`config.mk`:
```
export PLATFORM = asap7
export DESIGN_NAME = saturn_debug_uart_tx
export DESIGN_NICKNAME = d
export VERILOG_FILES = /design/src/rtl/saturn_debug_uart_tx.sv
export SDC_FILE = /design/constraint.sdc
export NUM_CORES = 1
export LEC_CHECK = 0
export BUFFER_PORTS_ARGS = -buffer_cell BUFx2_ASAP7_75t_R
export CAP_MARGIN = 5
export CORE_ASPECT_RATIO = 1.2
export CORE_MARGIN = 1.2
export CORE_UTILIZATION = 25
export CORNER = WC
export CTS_CLUSTER_DIAMETER = 15
export CTS_CLUSTER_SIZE = 40
export DETAILED_ROUTE_END_ITERATION = 10
export MAX_ROUTING_LAYER = M5
export SETUP_SLACK_MARGIN = 5.0
export SLEW_MARGIN = 40
export SYNTH_ARGS = -nofsm -noshare
export SYNTH_HDL_FRONTEND = slang
export SYNTH_SLANG_ARGS = --single-unit
```
`constraint.sdc`:
```
# times in ps, capacitances in fF
create_clock -name i_clk -period 1010 [get_ports i_clk]
set_input_delay 202 -clock i_clk [delete_from_list [all_inputs] [get_ports i_clk]]
set_output_delay 202 -clock i_clk [all_outputs]
set_load 1 [all_outputs]
```
`src/rtl/saturn_debug_uart_tx.sv`:
```
// rtl/saturn_debug_uart_tx.sv - FIFO-buffered 8N1 UART transmitter for debug characters
// Optional SATURN_DEBUG_UART_CRLF_EN: a popped 0x0A is sent as 0x0D then 0x0A.
module saturn_debug_uart_tx #(
    parameter int CLK_DIV = 104,
    parameter int FIFO_AW = 4
) (
    input  logic               i_clk,
    input  logic               i_reset,
    input  logic               i_char_valid,
    input  logic [7:0]         i_char,
    output logic               o_char_ready,
    output logic               o_tx,
    output logic               o_busy,
    output logic               o_overflow,
    output logic [FIFO_AW:0]   o_level
);
    localparam int               DEPTH     = 1 << FIFO_AW;
    localparam logic [FIFO_AW:0] FULL_CNT  = (FIFO_AW + 1)'(DEPTH);
    localparam logic [15:0]      BAUD_LAST = 16'(CLK_DIV - 1);

    typedef enum logic [1:0] {S_IDLE, S_START, S_DATA, S_STOP} state_t;

    state_t               r_state;
    logic [7:0]           r_mem [DEPTH];
    logic [FIFO_AW-1:0]   r_wr_ptr;
    logic [FIFO_AW-1:0]   r_rd_ptr;
    logic [FIFO_AW:0]     r_count;
    logic [15:0]          r_baud;
    logic [2:0]           r_bit_idx;
    logic [7:0]           r_shift;
    logic                 r_tx;
    logic                 r_overflow;

    logic                 w_full;
    logic                 w_push;
    logic                 w_pop;
    logic                 w_bit_done;
    logic                 w_relaunch;
    logic [7:0]           w_head;
    logic [7:0]           w_next_byte;

    assign w_full     = (r_count == FULL_CNT);
    assign w_push     = i_char_valid && !w_full;
    assign w_bit_done = (r_baud == 16'd0);
    assign w_head     = r_mem[r_rd_ptr];

`ifdef SATURN_DEBUG_UART_CRLF_EN
    logic r_lf_pending;

    // The 0x0A of a CR/LF pair is replayed from STOP without touching the FIFO.
    assign w_relaunch  = (r_state == S_STOP) && w_bit_done && r_lf_pending;
    assign w_pop       = (r_count != '0) && !r_lf_pending &&
                         ((r_state == S_IDLE) || ((r_state == S_STOP) && w_bit_done));
    assign w_next_byte = r_lf_pending ? 8'h0A : ((w_head == 8'h0A) ? 8'h0D : w_head);

    always_ff @(posedge i_clk or posedge i_reset) begin
        if (i_reset) begin
            r_lf_pending <= 1'b0;
        end else if (w_pop) begin
            r_lf_pending <= (w_head == 8'h0A);
        end else if (w_relaunch) begin
            r_lf_pending <= 1'b0;
        end
    end
`else
    assign w_relaunch  = 1'b0;
    assign w_pop       = (r_count != '0) &&
                         ((r_state == S_IDLE) || ((r_state == S_STOP) && w_bit_done));
    assign w_next_byte = w_head;
`endif

    always_ff @(posedge i_clk) begin
        if (w_push) begin
            r_mem[r_wr_ptr] <= i_char;
        end
    end

    always_ff @(posedge i_clk or posedge i_reset) begin
        if (i_reset) begin
            r_wr_ptr   <= '0;
            r_rd_ptr   <= '0;
            r_count    <= '0;
            r_overflow <= 1'b0;
        end else begin
            if (w_push) begin
                r_wr_ptr <= r_wr_ptr + 1'b1;
            end
            if (w_pop) begin
                r_rd_ptr <= r_rd_ptr + 1'b1;
            end
            if (i_char_valid && w_full) begin
                r_overflow <= 1'b1;
            end
            case ({w_push, w_pop})
                2'b10:   r_count <= r_count + 1'b1;
                2'b01:   r_count <= r_count - 1'b1;
                default: r_count <= r_count;
            endcase
        end
    end

    always_ff @(posedge i_clk or posedge i_reset) begin
        if (i_reset) begin
            r_state   <= S_IDLE;
            r_baud    <= 16'd0;
            r_bit_idx <= 3'd0;
            r_shift   <= 8'd0;
            r_tx      <= 1'b1;
        end else begin
            case (r_state)
                S_IDLE: begin
                    if (w_pop) begin
                        r_state <= S_START;
                        r_shift <= w_next_byte;
                        r_baud  <= BAUD_LAST;
                        r_tx    <= 1'b0;
                    end
                end
                S_START: begin
                    if (w_bit_done) begin
                        r_state   <= S_DATA;
                        r_tx      <= r_shift[0];
                        r_shift   <= {1'b0, r_shift[7:1]};
                        r_bit_idx <= 3'd0;
                        r_baud    <= BAUD_LAST;
                    end else begin
                        r_baud <= r_baud - 16'd1;
                    end
                end
                S_DATA: begin
                    if (w_bit_done) begin
                        r_baud <= BAUD_LAST;
                        if (r_bit_idx == 3'd7) begin
                            r_state <= S_STOP;
                            r_tx    <= 1'b1;
                        end else begin
                            r_bit_idx <= r_bit_idx + 3'd1;
                            r_tx      <= r_shift[0];
                            r_shift   <= {1'b0, r_shift[7:1]};
                        end
                    end else begin
                        r_baud <= r_baud - 16'd1;
                    end
                end
                S_STOP: begin
                    if (w_bit_done) begin
                        // Chain straight into the next start bit so frames have no idle gap.
                        if (w_pop || w_relaunch) begin
                            r_state <= S_START;
                            r_shift <= w_next_byte;
                            r_baud  <= BAUD_LAST;
                            r_tx    <= 1'b0;
                        end else begin
                            r_state <= S_IDLE;
                        end
                    end else begin
                        r_baud <= r_baud - 16'd1;
                    end
                end
                default: r_state <= S_IDLE;
            endcase
        end
    end

    assign o_char_ready = !w_full;
    assign o_tx         = r_tx;
    assign o_busy       = (r_count != '0) || (r_state != S_IDLE);
    assign o_overflow   = r_overflow;
    assign o_level      = r_count;

endmodule

```
==> impl_metrics.csv <==
group,metric,value,unit
yosys,synth-seq-area-share,43.67,%
detailed_routing,dr.pass1.iters,3,
detailed_routing,viasPerCell,6.791,
clocking,cts_made_buffers,17,
power,power_leakage,1618,nW
detailed_routing,wl_per_cell,2.029,um
place,portBuffers,19,
timing,fin_crit_sh,67.29,%
yosys,synth_area_leader_cell,"DFFHQNx1",
place,dp_hpwl,1650,um
floorplan,die-height,26.76,um
timing,skew,11.10,ps
run_status,outcome,"finished clean",
place,dpl_worst_slack,324.7,ps
clocking,root_buffer,"BUFx8",
layout,final_common_cell,"DFFHQNx1",
critical_path,crit_path_end_kind,"flip-flop",
power,p_switching,0.2049,mW
clocking,cts_sinks,172,
layout,nets,1014,
global_route,grt_start_max_net_pins,65,
power,cellPowerDensity,5139,mW/mm^2
critical_path,cp_slowest_cell,"DFFASRHQNx1",
layout,drive_above_1_share,27.02,%
critical_path,cp.buffers_inverters,2,
floorplan,die_area,607.6,sq um
timing,relSlewSlack,45.53,%
yosys,avgSynthCellArea,0.1304,sq um
power,netSwitchingFraction,28.65,%
timing,period_needed,679.6,ps
power,comb_power_share,28.9,%
place,finalWeightedCongestion,0.5775,
clocking,clockBufferDepth,2,
power,irDropWorstVdd,1.908,mV
critical_path,r2r-end,"o_level[3]",
yosys,ys.flop_type,"DFFHQNx1",
clocking,holdBufCountCts,0,
yosys,synthCells,948,
critical_path,worst_ep_required_time,1090,ps
floorplan,core,486.6,sq um
layout,syn_to_final_growth,12.56,%
yosys,synth_compound_area_share,21.68,%
layout,diodes,0,
yosys,yosys_warnings,1,
clocking,cts_resized,0,
worst_hold_path,hold_class,"reg2reg",
yosys,synthSimpleGateAreaFrac,23.87,%
yosys,syn_area,123.7,sq um
critical_path,reg2reg_from,"r_state[1]",
critical_path,cp_top_family,"simple AND/OR/NAND/NOR gates",
timing,finalHoldViolations,0,
detailed_routing,vias,8095,
critical_path,path_class,"reg2reg",
yosys,synth.area.top_cells,"DFFHQNx1 (30%), DFFASRHQNx1 (13%), NAND2x1 (8.7%)",
timing,fmax,1471,MHz
floorplan,initial_core_util,25.41,%
floorplan,fp-row-count,89,
timing,worst_slew_pin_slew,174.3,ps
clocking,clk_pin_slew_worst_paths,20,ps
timing,finalWorstSetupSlack,330.4,ps
clocking,htreeDepth,4,
worst_hold_path,hold_path_startpoint,"o_overflow",
clocking,postCtsSetupRepairBufs,0,
timing,rsz0062_at_grt,"no",
yosys,synth_top_cell_area_share,30.19,%
clocking,clkLatencyLatePin,119,ps
detailed_routing,drc,0,
critical_path,cp_max_fo,12,
timing,drv_slew,0,
detailed_routing,wl,2419,um
yosys,synth_seq_cells,172,
global_route,grt_pass1_wl,3758,um
critical_path,reg2reg_slack,330,ps
detailed_routing,drtIter0Drc,212,
worst_hold_path,whs_path_depth,1,
floorplan,ioPinCount,20,
yosys,synth_comb_area_leader,"simple AND/OR/NAND/NOR gates",
power,p_int,0.5087,mW
global_route,grt_use_total,6.386,%
critical_path,critPathArrivalTime,760,ps
yosys,synthXorXnorAreaFrac,2.382,%
critical_path,ff2ff_path_depth,10,
power,seqPwrFrac,45.1,%
critical_path,path_cells,"AND2x2 > AOI21x1 > OR3x2 > INVx3 > FAx1 > INVx1 > FAx1 > AND4x1 > AO21x1 > XNOR2x2",
flow_run,max-cap-violations,0,
critical_path,crit_top_cell,"FAx1",
global_route,grt_pass1_vias,7209,
critical_path,max_stage_delay,157,ps
timing,setup_viol,0,
layout,final_cell_mix,"DFFHQNx1 (128), NAND2x1 (123), AO21x1 (103)",
yosys,async_reset_ff_share,25.58,%
yosys,ys_types,41,
critical_path,crit_path_start_kind,"flip-flop",
detailed_routing,drtAntennaViolNets,0,
floorplan,dieWidth,22.70,um
global_route,grt_overflow_total,0,
power,power.share.clock,26.0,%
yosys,synthAdderAreaFrac,0.3301,%
worst_hold_path,holdPathEnd,"o_overflow",
timing,tns,0,ps
clocking,cts_tree,"done",
worst max-delay path by stage:
| stage | start | end | slack, ps | cells past startpoint |
|---|---|---|---|---|
| final | r_state[1] | o_level[3] | 330 | 10 |
| after global routing | r_state[1] | o_level[3] | 308 | 10 |
| after CTS | r_state[1] | o_level[3] | 332 | 10 |
| after detailed placement | i_char_valid | o_level[3] | 325 | 11 |
| after global placement | i_char_valid | o_level[3] | 327 | 11 |
| after floorplan | i_char_valid | o_level[3] | 378 | 11 |
layer usage:
layer	part of all wire (%)	track usage [%]	wire length, um	up-vias
M7	0	-	0	-
M6	0	-	0	0
M5	2.1	1.257	52	0
M4	5.5	1.253	134	35
M3	53	10.58	1282	283
M2	39	10.64	951	4563
M1	-	-	-	3214
stage by stage:
step | instance area, sq um | hold slack (ps) | power, mW | utilization [%] | std cells
after floorplan | 125.5 | 78.39 | 0.5098 | - | 991
after global placement | 127.0 | 87.82 | 0.5258 | 26.09 | 1121
after detailed placement | 130.0 | 88.48 | 0.5327 | 26.72 | 1154
after CTS | 138.3 | 88.31 | 0.7182 | 28.42 | 1186
after global routing | 139.2 | 89.27 | 0.7392 | 28.60 | 1192
final | 139.2 | 83.76 | 0.7153 | 28.60 | 1192
state kept, by name (all words and copies together), names as in the netlist:
signal,cells
r_mem,128
r_baud,16
r_shift,8
o_level,5
r_rd_ptr,4
r_wr_ptr,4
r_bit_idx,3
r_state,2
o_overflow,1
o_tx,1
logic make-up (layout without fill, tap and decap cells):
| kind of cell | count (synthesis) | in the layout |
|---|---|---|
| simple gates | 325 | 325 |
| fa+ha+maj | 2 | 2 |
| flops | 172 | 172 |
| buf+inv | 169 | 192 |
| other cells | 1 | 44 |
| xor+xnor | 18 | 18 |
| compound gates | 261 | 261 |
cell usage after synthesis (4+ instances only):
cell	instances
AO22x1	5
BUFx2	60
AOI21x1	8
NOR2x1	87
OAI21x1	8
XNOR2x2	12
DFFHQNx1	128
OR3x1	33
AO32x1	5
OA211x2	62
AND3x1	23
AND2x2	23
AO21x1	103
INVx1	94
OR4x1	8
DFFASRHQNx1	44
OR2x2	4
AND5x1	7
OA21x2	62
BUFx3	9
AND4x1	8
NAND2x1	123
XNOR2x1	4
layout make-up:
class	instances	area, sq um
fillers	2102	347.4
multi-input cells	606	59.68
flip-flops and latches	172	54.00
clock buffers	21	6.503
repair buffers	64	5.876
well taps	178	5.190
inverters	96	4.257
tie cells	44	1.925
clock inverters	11	1.750
power groups by stage:
stage | sequential, mW | clock [mW] | combinational [mW]
3_5_place_dp | 0.327 | 0 | 0.206
4_1_cts | 0.323 | 0.188 | 0.207
5_1_grt | 0.327 | 0.194 | 0.219
3_3_place_gp | 0.327 | 0 | 0.199
6_report | 0.322 | 0.186 | 0.207
2_1_floorplan | 0.318 | 0 | 0.192
Note: power is estimated with default switching activity, not from simulation.
